File: config.mk
export PLATFORM = asap7
export DESIGN_NAME = rv_reg_file
export DESIGN_NICKNAME = d
export VERILOG_FILES = /design/src/rtl/rv_reg_file.sv
export SDC_FILE = /design/constraint.sdc
export NUM_CORES = 2
export LEC_CHECK = 0
export BUFFER_PORTS_ARGS = -buffer_cell BUFx2_ASAP7_75t_R
export CAP_MARGIN = 25
export CORE_AREA = 2.5 2.5 54.2 54.4
export CORNER = BC
export CTS_CLUSTER_DIAMETER = 8
export DETAILED_ROUTE_END_ITERATION = 10
export DIE_AREA = 0 0 56.7 56.9
export SETUP_SLACK_MARGIN = 30.0
export SLEW_MARGIN = 40
export SYNTH_ARGS = -nofsm -noshare
export SYNTH_HDL_FRONTEND = slang
export SYNTH_SLANG_ARGS = --single-unit
File: constraint.sdc
# times in ps, capacitances in fF
create_clock -name clk -period 13710 [get_ports clk]
set_input_delay 4113 -clock clk [delete_from_list [all_inputs] [get_ports clk]]
set_output_delay 4113 -clock clk [all_outputs]
set_load 5 [all_outputs]
File: src/rtl/rv_reg_file.sv
// rv_reg_file: 32 x XLEN integer register file for the single-cycle RISC-V datapath.
// Two combinational read ports, one synchronous write port, x0 hardwired to zero.
// Optional macro REGFILE_BYPASS_EN: write-through forwarding from WD3 to the read ports.
module rv_reg_file #(
    parameter int unsigned XLEN  = 32,
    parameter int unsigned NREGS = 32,
    localparam int unsigned AW   = $clog2(NREGS)
) (
    input  logic            clk,
    input  logic            reset,
    input  logic            WE3,
    input  logic [AW-1:0]   RA1,
    input  logic [AW-1:0]   RA2,
    input  logic [AW-1:0]   WA3,
    input  logic [XLEN-1:0] WD3,
    output logic [XLEN-1:0] RD1,
    output logic [XLEN-1:0] RD2
);

    logic [XLEN-1:0] regs_q [NREGS];
    logic            wr_en;

    // x0 is never written, so it stays at its reset value of zero
    assign wr_en = WE3 && (WA3 != '0);

    // Storage: async clear on reset, single write per rising edge
    always_ff @(posedge clk or posedge reset) begin
        if (reset) begin
            for (int i = 0; i < int'(NREGS); i++) begin
                regs_q[i] <= '0;
            end
        end else if (wr_en) begin
            regs_q[WA3] <= WD3;
        end
    end

    // Read ports: x0 and reset force zero; optional forwarding of the in-flight write
    always_comb begin
        RD1 = '0;
        RD2 = '0;
        if (!reset) begin
            if (RA1 != '0) RD1 = regs_q[RA1];
            if (RA2 != '0) RD2 = regs_q[RA2];
`ifdef REGFILE_BYPASS_EN
            if (wr_en && (RA1 == WA3)) RD1 = WD3;
            if (wr_en && (RA2 == WA3)) RD2 = WD3;
`endif
        end
    end

endmodule

File: asap7_excerpts/config.mk
# Excerpt of asap7/config.mk
# The design's config.mk overrides what is set with ?=.
export DONT_USE_CELLS          = *x1p*_ASAP7* *xp*_ASAP7*
export DONT_USE_CELLS          += SDF* ICG*
export IO_PLACER_H             ?= M4
export IO_PLACER_V             ?= M5
export PLACE_DENSITY ?= 0.60
export MIN_ROUTING_LAYER       ?= M2
export MIN_CLK_ROUTING_LAYER   ?= M4
export MAX_ROUTING_LAYER       ?= M7
File: asap7_excerpts/tech.lef
# Excerpt of asap7/lef/asap7_tech_1x_201209.lef
LAYER M2
  TYPE ROUTING ;
  DIRECTION HORIZONTAL ;
  WIDTH 0.018 ;
  PITCH 0.045 0.036 ;
END M2
LAYER M3
  TYPE ROUTING ;
  DIRECTION VERTICAL ;
  PITCH 0.036 ;
  WIDTH 0.018 ;
END M3
LAYER M4
  TYPE ROUTING ;
  DIRECTION HORIZONTAL ;
  PITCH 0.048 ;
  WIDTH 0.024 ;
END M4
LAYER M5
  TYPE ROUTING ;
  DIRECTION VERTICAL ;
  PITCH 0.048 ;
  WIDTH 0.024 ;
END M5
LAYER M6
  TYPE ROUTING ;
  DIRECTION HORIZONTAL ;
  PITCH 0.064 ;
  WIDTH 0.032 ;
END M6
LAYER M7
  TYPE ROUTING ;
  DIRECTION VERTICAL ;
  PITCH 0.064 ;
  WIDTH 0.032 ;
  TYPE ROUTING ;
  DIRECTION VERTICAL ;
END M7
# Excerpt of asap7/lef/asap7sc7p5t_28_R_1x_220121a.lef
SITE asap7sc7p5t
  CLASS CORE ;
  SIZE 0.054 BY 0.270 ;
END asap7sc7p5t
File: asap7_excerpts/setRC.tcl
# Excerpt of asap7/setRC.tcl
# Resistance in kohm and capacitance in fF, per um of wire. Final timing uses extracted values instead.
set_layer_rc -layer M2 -resistance 4.62311E-02 -capacitance 1.84542E-01
set_layer_rc -layer M3 -resistance 3.63251E-02 -capacitance 1.53955E-01
set_layer_rc -layer M4 -resistance 2.03083E-02 -capacitance 1.89434E-01
set_layer_rc -layer M5 -resistance 1.93005E-02 -capacitance 1.71593E-01
set_layer_rc -layer M6 -resistance 1.18619E-02 -capacitance 1.76146E-01
set_layer_rc -layer M7 -resistance 1.25311E-02 -capacitance 1.47030E-01
set_wire_rc -signal -resistance 3.23151E-02 -capacitance 1.73323E-01
set_wire_rc -clock -resistance 5.13971E-02 -capacitance 1.44549E-01
File: asap7_excerpts/cells.lib
/* An excerpt, not the whole library; the values are those that the flow read. It holds, for a
   selection of cell families, the type with the most instances after synthesis. It also covers part
   of the worst setup path after layout. Some of that path's arcs have their delay table, in full.
   Further tables are examples, with their first few index points only. All files have the units and
   conditions of the first. Everything else is left out. */
/* asap7/lib/NLDM/asap7sc7p5t_INVBUF_RVT_FF_nldm_220122.lib.gz */
library (asap7sc7p5t_INVBUF_RVT_FF_nldm_211120) {
  delay_model : table_lookup;
  capacitive_load_unit (1,ff);
  leakage_power_unit : "1pW";
  time_unit : "1ps";
  voltage_unit : "1V";
  nom_temperature : 0;
  nom_voltage : 0.77;
  operating_conditions (PVT_0P77V_0C) {
    process : 1;
    temperature : 0;
    voltage : 0.77;
  }
  lu_table_template (delay_template_7x7_x1) {
    variable_1 : input_net_transition;
    variable_2 : total_output_net_capacitance;
  }
  cell (BUFx16f_ASAP7_75t_R) {
    area : 0.32076;
    pin (Y) {
      direction : output;
      function : "A";
      timing () {
        related_pin : "A";
        timing_sense : positive_unate;
        timing_type : combinational;
        cell_fall (delay_template_7x7_x1) {
          index_1 ("5, 10, 20, 40, 80, 160, 320");
          index_2 ("11.52, 23.04, 46.08, 92.16, 184.32, 368.64, 737.28");
          values ( \
            "15.4053, 17.999, 22.4771, 30.6603, 46.48, 77.8722, 140.54", \
            "17.0879, 19.6877, 24.1562, 32.3542, 48.1781, 79.5709, 142.238", \
            "20.2969, 22.8944, 27.3679, 35.5631, 51.3847, 82.7892, 145.46", \
            "25.4701, 28.1617, 32.7089, 40.966, 56.8018, 88.1739, 150.842", \
            "32.6718, 35.5343, 40.2297, 48.6164, 64.4996, 96.0238, 158.592", \
            "42.729, 45.7778, 50.755, 59.3218, 75.3226, 106.664, 169.523", \
            "56.9283, 60.3808, 65.7906, 74.7823, 90.9031, 122.372, 184.651" \
          );
        }
      }
    }
    pin (A) {
      direction : input;
      capacitance : 2.5975;
    }
  }
  cell (BUFx2_ASAP7_75t_R) {
    area : 0.0729;
    leakage_power () {
      value : 86.9786;
    }
    pin (Y) {
      direction : output;
      function : "A";
    }
    pin (A) {
      direction : input;
      capacitance : 0.577042;
    }
  }
}
/* asap7/lib/NLDM/asap7sc7p5t_OA_RVT_FF_nldm_211120.lib.gz */
library (asap7sc7p5t_OA_RVT_FF_nldm_211120) {
  lu_table_template (delay_template_7x7_x1) {
    variable_1 : input_net_transition;
    variable_2 : total_output_net_capacitance;
  }
  cell (OA211x2_ASAP7_75t_R) {
    area : 0.11664;
    pin (Y) {
      direction : output;
      function : "(A1 * B * C) + (A2 * B * C)";
      timing () {
        related_pin : "A2";
        timing_sense : positive_unate;
        timing_type : combinational;
        cell_fall (delay_template_7x7_x1) {
          index_1 ("5, 10, 20, 40, 80, 160, 320");
          index_2 ("1.44, 2.88, 5.76, 11.52, 23.04, 46.08, 92.16");
          values ( \
            "22.2619, 25.0591, 29.6048, 37.3094, 51.3001, 78.3218, 131.979", \
            "23.5575, 26.3436, 30.8953, 38.6125, 52.609, 79.6357, 133.335", \
            "26.6167, 29.4031, 33.9049, 41.622, 55.6125, 82.6471, 136.315", \
            "32.2548, 35.0184, 39.5436, 47.3294, 61.2242, 88.2751, 141.917", \
            "40.6716, 43.6046, 48.3554, 56.2732, 70.4795, 97.5142, 151.143", \
            "52.8442, 56.0481, 61.1071, 69.2472, 83.2346, 110.642, 164.012", \
            "70.808, 74.3536, 79.8881, 88.4913, 102.952, 129.892, 183.625" \
          );
        }
      }
    }
    pin (A1) {
      direction : input;
      capacitance : 0.541166;
    }
    pin (A2) {
      direction : input;
      capacitance : 0.570419;
    }
    pin (B) {
      direction : input;
      capacitance : 0.437017;
    }
    pin (C) {
      direction : input;
      capacitance : 0.447261;
    }
  }
  cell (OA21x2_ASAP7_75t_R) {
    area : 0.10206;
    leakage_power () {
      value : 118.393;
    }
    pin (Y) {
      direction : output;
      function : "(A1 * B) + (A2 * B)";
    }
    pin (A1) {
      direction : input;
      capacitance : 0.618357;
    }
    pin (A2) {
      direction : input;
      capacitance : 0.64849;
    }
    pin (B) {
      direction : input;
      capacitance : 0.636321;
    }
  }
}
/* asap7/lib/NLDM/asap7sc7p5t_SIMPLE_RVT_FF_nldm_211120.lib.gz */
library (asap7sc7p5t_SIMPLE_RVT_FF_nldm_250407) {
  lu_table_template (delay_template_7x7) {
    variable_1 : input_net_transition;
    variable_2 : total_output_net_capacitance;
  }
  cell (AND3x1_ASAP7_75t_R) {
    area : 0.08748;
    pin (Y) {
      direction : output;
      function : "(A * B * C)";
      timing () {
        related_pin : "B";
        timing_sense : positive_unate;
        timing_type : combinational;
        cell_fall (delay_template_7x7) {
          index_1 ("5, 10, 20, 40, 80, 160, 320");
          index_2 ("0.72, 1.44, 2.88, 5.76, 11.52, 23.04, 46.08");
          values ( \
            "10.8454, 12.7687, 16.2732, 23.0114, 36.3537, 62.9726, 116.187", \
            "12.4947, 14.4225, 17.9346, 24.6822, 38.0235, 64.6579, 117.846", \
            "15.1641, 17.1399, 20.6945, 27.4595, 40.8074, 67.4398, 120.656", \
            "18.8253, 20.8739, 24.4796, 31.3095, 44.6898, 71.3303, 124.556", \
            "23.7961, 25.9827, 29.6995, 36.5348, 49.9516, 76.6441, 129.84", \
            "30.5051, 32.9509, 36.8865, 43.797, 57.201, 83.882, 137.18", \
            "39.6131, 42.4419, 46.8065, 54.0405, 67.4472, 94.164, 147.423" \
          );
        }
      }
    }
    pin (A) {
      direction : input;
      capacitance : 0.653322;
    }
    pin (B) {
      direction : input;
      capacitance : 0.612447;
    }
    pin (C) {
      direction : input;
      capacitance : 0.645417;
    }
  }
  cell (NAND2x1_ASAP7_75t_R) {
    area : 0.08748;
    cell_leakage_power : 73.0228;
    leakage_power () {
      value : 73.0228;
    }
    pin (Y) {
      direction : output;
      function : "(!A) + (!B)";
    }
    pin (A) {
      direction : input;
      capacitance : 1.07898;
    }
    pin (B) {
      direction : input;
      capacitance : 1.08055;
    }
  }
}
/* asap7/lib/NLDM/asap7sc7p5t_SEQ_RVT_FF_nldm_220123.lib */
library (asap7sc7p5t_SEQ_RVT_FF_nldm_220123) {
  power_lut_template (passive_power_template_7x1) {
    variable_1 : input_transition_time;
  }
  cell (DFFASRHQNx1_ASAP7_75t_R) {
    area : 0.37908;
    leakage_power () {
      value : 190.671;
    }
    pin (QN) {
      direction : output;
      function : "IQN";
    }
    pin (CLK) {
      direction : input;
      capacitance : 0.503152;
      internal_power () {
        when : "(!D * !RESETN * !SETN * !QN)";
        rise_power (passive_power_template_7x1) {
          index_1 ("5, 10, 20");
          values ( \
            "0.3345, 0.32966, 0.324972" \
          );
        }
      }
    }
    pin (D) {
      direction : input;
      capacitance : 0.623429;
    }
    pin (RESETN) {
      direction : input;
      capacitance : 0.802909;
    }
    pin (SETN) {
      direction : input;
      capacitance : 1.16446;
    }
    ff (IQN,IQNN) {
      clear : "!SETN";
      clocked_on : "CLK";
      next_state : "!D";
      preset : "!RESETN";
    }
  }
}
### Word level (Yosys, flattened, before mapping)

Index checks and enable logic that the tools add are counted.

| operators by class | value |
|---|---|
| multiplexer cells | 13 |
| $lt $le $gt $ge | 4 |
| bitwise logic cells | 3 |
| reduce and logical (&&, ||, !) cells | 5 |

Operators with widths:

| operator | count |
|---|---|
| bitwise mux 1024 bit | 1 |
| binary-select mux 32 bit (select 5 bit) | 2 |
| 2-to-1 mux 32 bit | 9 |
| demux 32 bit (select 5 bit) | 1 |
| >= comparator 6 bit (second input constant) | 3 |
| inverter 5 -> 6 bit | 3 |
| nonzero test 5 bit | 3 |
| less-than comparator 6 x 1 -> 1 bit (second input constant) | 1 |
| logical AND 1 bit | 2 |

| storage, ports and cells | value |
|---|---|
| output and inout port bits | 64 |
| word-level logic and storage cells | 57 |
| register bits after elaboration | 1,024 |

### Longest topological paths before layout

| logic depth | value |
|---|---|
| depth after elaboration | 6 |
| mapped depth | 9 |
| gate-level depth less buffers | 5 |

### Least setup slack after synthesis

Ideal clock, no wire load.

| timing path | value |
|---|---|
| kind | input port to output port |
| start point | input port reset |
| end point | output port RD1[0] |
| stages | 4 |
| path slack | 3,104.8 ps |
| arrival time | 6,492.2 ps |
| cell sequence | INVx1 -> OA21x2 -> BUFx2 -> AND3x1 |

| on the way | value |
|---|---|
| cells in the longest elaborated chain, start to end | 1 |

RTL lines:

| element | line | text |
|---|---|---|
| from (decl) | 10 | `input logic reset,` |
| 2-to-1 mux 32 bit | 41 | `if (!reset) begin` |
| to (decl) | 16 | `output logic [XLEN-1:0] RD1,` |

No other way between the ends.

### Final worst setup path

| timing path | value |
|---|---|
| start point | input port RA1[1] |
| end point | output port RD1[27] |

| on the way | value |
|---|---|
| cells in the longest elaborated chain, start to end | 6 |
| elaborated cells between the ends (all ways) | 7 |
| those cells by class | mux (5); bitwise (1); reduce/logical (1) |

RTL lines:

| element | line | text |
|---|---|---|
| from (decl) | 12 | `input logic [AW-1:0] RA1,` |
| inverter 5 -> 6 bit (not written as such) | 42 | `if (RA1 != '0) RD1 = regs_q[RA1];` |
| binary-select mux 32 bit (select 5 bit) | 42 |  |
| 2-to-1 mux 32 bit (not written as such) (2 in series) | 42 |  |
| 2-to-1 mux 32 bit * | 42 |  |
| 2-to-1 mux 32 bit * | 41 |  |

Every way passes the cells marked *; elsewhere a longest branch is shown, timed or not. The select of a mux whose other input is x is not followed.

### Use of the excerpt's cells after synthesis

Instances and area:

| cell type | count | area (µm²) |
|---|---|---|
| NAND2x1 | 1,436 | 125.621 |
| OA21x2 | 1,295 | 132.168 |
| DFFASRHQNx1 | 992 | 376.047 |
| OA211x2 | 647 | 75.466 |
| BUFx2 | 630 | 45.927 |
| AND3x1 | 143 | 12.510 |
| types not in the excerpt (18) | 1,851 | 160.817 |
| all cells | 6,994 | 928.556 |

### Slew, load and delay along the final worst setup path

Loads are pin plus wire capacitance. Wire resistance can move a delay away from a plain table lookup.

| launch | value |
|---|---|
| kind | input port to output port |
| arrival at the input port | 4,113.0 ps |

Arc by arc:

| cell type | arc | edge in and out | input wire delay (ps) | input transition (ps) | fanout | load (fF) | cell delay (ps) | output arrival (ps) |
|---|---|---|---|---|---|---|---|---|
| BUFx8 | A->Y | fall->fall | 0.1 | 0.3 | 40 | 42.28 | 24.4 | 4,137.5 |
| BUFx6f | A->Y | fall->fall | 4.5 | 40.7 | 21 | 24.80 | 26.8 | 4,168.9 |
| BUFx16f | A->Y | fall->fall | 7.3 | 36.0 | 60 | 59.28 | 25.2 | 4,201.3 |
| BUFx3 | A->Y | fall->fall | 36.7 | 116.7 | 58 | 56.72 | 57.0 | 4,295.0 |
| BUFx3 | A->Y | fall->fall | 27.2 | 138.3 | 53 | 53.86 | 66.6 | 4,388.8 |
| BUFx6f | A->Y | fall->fall | 23.2 | 125.3 | 105 | 102.52 | 48.2 | 4,460.2 |
| OA211x2 | A2->Y | fall->fall | 54.4 | 189.5 | 1 | 0.93 | 55.0 | 4,569.6 |
| OA21x2 | A2->Y | fall->fall | 0.1 | 14.7 | 1 | 0.88 | 18.7 | 4,588.4 |
| OR4x1 | D->Y | fall->fall | 0.1 | 9.6 | 1 | 2.53 | 32.3 | 4,620.9 |
| AND3x1 | B->Y | fall->fall | 0.8 | 20.0 | 1 | 3.35 | 21.3 | 4,643.0 |
| BUFx2 | A->Y | fall->fall | 1.2 | 22.1 | 1 | 5.38 | 23.7 | 4,667.9 |

| at the end point | value |
|---|---|
| arrival time | 4,668.8 ps |
| required time | 9,597.0 ps |
| path slack | 4,928.2 ps |

==> out/results.env <==
OUTCOME='finished, final reports clean'
SYNTH_COMPOUND_AREA_FRAC=0.323
INITIAL_UTILIZATION=0.349
CORE-AREA_UM2=2660
HOLDCRITSTARTPOINT='regs_q[457]$_DFFE_PP0P_'
DP_WORST_SETUP_SLACK_PS=4969
VDD.IR_DROP.WORST_mV=0.149
WORSTSETUPENDPOINTTYPE='output pin'
DIE_WIDTH_UM=56.7
CTS.ROOT.BUFFER_CELL='BUFx16f'
CRIT_PATH_CELL_TRACE='BUFx8, BUFx6f, BUFx16f, BUFx3, BUFx3, BUFx6f, OA211x2, OA21x2, OR4x1, AND3x1, BUFx2'
FINAL_LAYOUT_SIZE_SUFFIX_GT1_FRAC=0.320
DIODES=0
SYNTH_TO_FINAL_AREA_CHANGE_PCT=9.20
WORST-PATH-BUF-INV=7
SYNTH_SEQUENTIAL_AREA_RATIO=0.405
MAXCAPVIOLCOUNT=0
GRT_FIRST_PASS_WIRELENGTH_UM=42200
SYNTH-SIMPLE-AREA-SHARE=0.185
POST-CTS-SETUP-BUFFER-COUNT=0
POST_LAYOUT_NONFILLER_INSTANCES=8236
FINAL_MAX_SLEW_VIOL_COUNT=0
STARTPOINT_OF_THE_LOWEST_SLACK_REGISTER_TO_REGISTER_PATH='regs_q[675]$_DFFE_PP0P_'
CLOCK_PATH_BUFFERS=3
TOP_REGS='regs_q x992'
CHIPHEIGHT_UM=56.9
DR_TOTAL_VIAS=74807
CRITPATHLAUNCH='RA1[1]'
HOLD_CLASS='reg2reg'
POWER_SWITCHING_SHARE=0.308
IO_PINS=114
TRITONCTS_CLOCK_TREE='done'
FINALWEIGHTEDCONGESTION=0.579
AVGSYNTHCELLAREA_UM2=0.133
POWER.CLOCK.FRACTION=0.333
CRITPATHTOPFAMILY='buffers and inverters'
LARGEST_REGISTER_FF_COUNT=992
CRITICAL_PATH_TYPE='in2out'
TOP_REGISTER='regs_q'
DETAIL-ROUTE-ANTENNA-NETS=0
SYNTHFLOPTYPE='DFFASRHQNx1'
WORST_EP_REQUIRED_PS=9597
FIRSTDRTPASSITERS=5
SYNTH_XOR_XNOR_AREA_SHARE=0
CRITPATHMAXFANOUT=105
TOTAL_POWER_uW=403
POSTSYNTHREGISTERBITS=992
SYNTH_AREA_LEADER_CELL='DFFASRHQNx1'
SYNTHESIZED_AREA_UM2=929
CRIT_PATH_START_KIND='input pin'
IO_BUFFERS=113
MAX_CLOCK_FREQ_MHz=114
POST_SYNTH_NUM_CELL_TYPES=24
YOSYS.AREA_SHARE.ADDER=0
HOLD_VIOL_FINAL=0
GRT_START_MAX_NET_PINS=135
TIGHTEST_SLEW_PS=241
NETSWITCHINGPOWER_uW=124
RSZ0062_AT_GRT='no'
POST-ROUTE-DRC-COUNT=0
POST_DRT_WL_PER_CELL_UM=3.72
ROUTED-WL-M3_UM=15100
MAXIMUM_CELL_STAGE_DELAY_ALONG_THE_CRITICAL_PATH_PS=67
CLKLATENCYLATEPIN_PS=79
DOMINANT_COMBINATIONAL_CELL_FAMILY_BY_AREA_AFTER_SYNTHESIS='compound AO/OA/AOI/OAI gates'
GLOBALROUTE.TOTALOVERFLOW=0
CTSHTREEMAXLEVEL=3
POWER_REPORT.INTERNAL_TOTAL_uW=278
FIN_SKEW_PS=0
REPORT.FINAL.SETUP_VIOL=0
FP.DIEAREA_UM2=3230
FIN_SETUP_TNS_PS=0
GLOBALROUTETOTALUTIL=0.109
DP_CELLS=8071
POWER_LEAKAGE_nW=537
ROWS=191
SYNTH_AREA_LEADERS='DFFASRHQNx1, OA21x2, NAND2x1, OA211x2, AO21x1'
TRITONCTS.NUM_BUFFERS=76
DRT-VIAS-PER-INSTANCE=9.08
YS_WARN_COUNT=1
PWR-SHARE-SEQ=0.374
DESIGN.FINAL.NETS=7651
DRTITER0DRC=2320
VIAS_IN_THE_FIRST_GLOBAL_ROUTE=60950
TIMING.MAX_SLEW.REL_SLACK=0.246
YOSYS.AREA.TOP_TYPE_SHARE=0.405
DETAILED_PLACE.AREA_UM2=958
MIN_PERIOD_OVER_PERIOD=0.641
ROUTED-WL-M4_UM=4310
HPWLAFTERDP_UM=17400
LAYOUT_SETUP_WS_PS=4928
DRT-M2-WL_UM=10300
SYNTH_CELLS=6994
P_PER_AREA_nW_PER_UM2=398
ASYNC_RESET_FF_FRAC=1.00
POSTCTSRESIZEDCELLS=0
CLOCK_TRANSITION_AT_THE_REGISTERS_OF_THE_REPORTED_PATHS_PS=12
COMBPWRFRAC=0.294
WORSTPATHARRIVAL_PS=4669
PERIOD_MINUS_SLACK_PS=8782
ROUTE.FINAL.WIRE_LENGTH_UM=30700
FINISH.INSTANCE_AREA_UM2=1010
CTS-HOLD-FIX-BUFFERS=0
TRITONCTS_NUM_SINKS=992
CRITICAL-PATH-SLOWEST-CELL='BUFx3'
==> power groups by stage <==
stage / sequential, mW / combinational (mW) / clock [mW]
6_report: 0.151 / 0.118 / 0.134
3_3_place_gp: 0.153 / 0.114 / 0
4_1_cts: 0.151 / 0.116 / 0.134
5_1_grt: 0.152 / 0.122 / 0.138
2_1_floorplan: 0.163 / 0.105 / 0
3_5_place_dp: 0.153 / 0.116 / 0
==> routing by layer <==
metal  part of all wire  up-vias  track usage
M7                    0        -            0
M6              0.00016        0            0
M5                0.029        4       0.0217
M4                 0.14      541       0.0311
M3                 0.49     6726        0.228
M2                 0.34    43307        0.247
M1                    -    24229            -
==> layout make-up <==
cell class / count / area [µm²]
Timing Repair Buffer: 269 / 34.0
Inverter: 527 / 23.2
Fill cell: 12509 / 1650
Clock buffer: 93 / 36.0
Multi-Input combinational cell: 4743 / 474
Tie cell: 992 / 43.4
Sequential cell: 992 / 376
Tap cell: 575 / 16.8
Clock inverter: 45 / 11.1
==> kinds of logic (layout without fill, tap and decap cells) <==
group,Yosys count,in the layout
buf+inv,1258,934
compound gates,2788,2788
flops,992,992
other cells,1,992
simple gates,1955,1955
==> worst min-delay path, delay by kind of cell, from the launching register on <==
family / cells / cell delay [ps]
AOI/OAI and AO/OA: 1 / 12
and+or+nand+nor: 1 / 7
DFF: 1 / 42
==> per-stage QoR <==
step / hold WS, ps / utilization
CTS: 48.2 / 0.378
global route: 48.9 / 0.381
floorplan: 46.9 / -
global placement: 47.8 / 0.358
detailed placement: 47.7 / 0.360
finish: 48.3 / 0.381
==> Yosys cell counts (10+ instances only) <==
master and n:
OR4x1 73, NAND2x1 1436, NOR2x1 218, AND3x1 143
DFFASRHQNx1 992, BUFx4f 21, INVx1 526, BUFx2 630
OA31x2 60, OA21x2 1295, OA211x2 647, BUFx3 65
AO221x1 186, AO21x1 600, OR3x1 66, BUFx6f 10
==> path summary, 6_finish.rpt <==
path                                           end  slack [ps]  cells past startpoint
max in group asynchronous  regs_q[674]$_DFFE_PP0P_        9347                      6
max                                        RD1[27]        4928                     11
min                        regs_q[457]$_DFFE_PP0P_          48                      2
min in group asynchronous  regs_q[722]$_DFFE_PP0P_        4049                      2
max reg2reg                regs_q[675]$_DFFE_PP0P_       13610                      2
min reg2reg                regs_q[457]$_DFFE_PP0P_          48                      2
==> cells in the final DEF (no fill, tap or decap), drive strengths merged, types with 60 or more instances in the layout <==
| cell type | instances |
|---|---|
| NOR2 | 218 |
| OA31 | 60 |
| AO21 | 600 |
| OA21 | 1295 |
| OR3 | 66 |
| TIEHI | 992 |
| NAND2 | 1436 |
| AND3 | 145 |
| INV | 545 |
| DFFASRHQN | 992 |
| AO221 | 186 |
| OA211 | 647 |
| OR4 | 73 |
| BUF | 362 |
No activity file was read; power rests on OpenSTA's default activity.
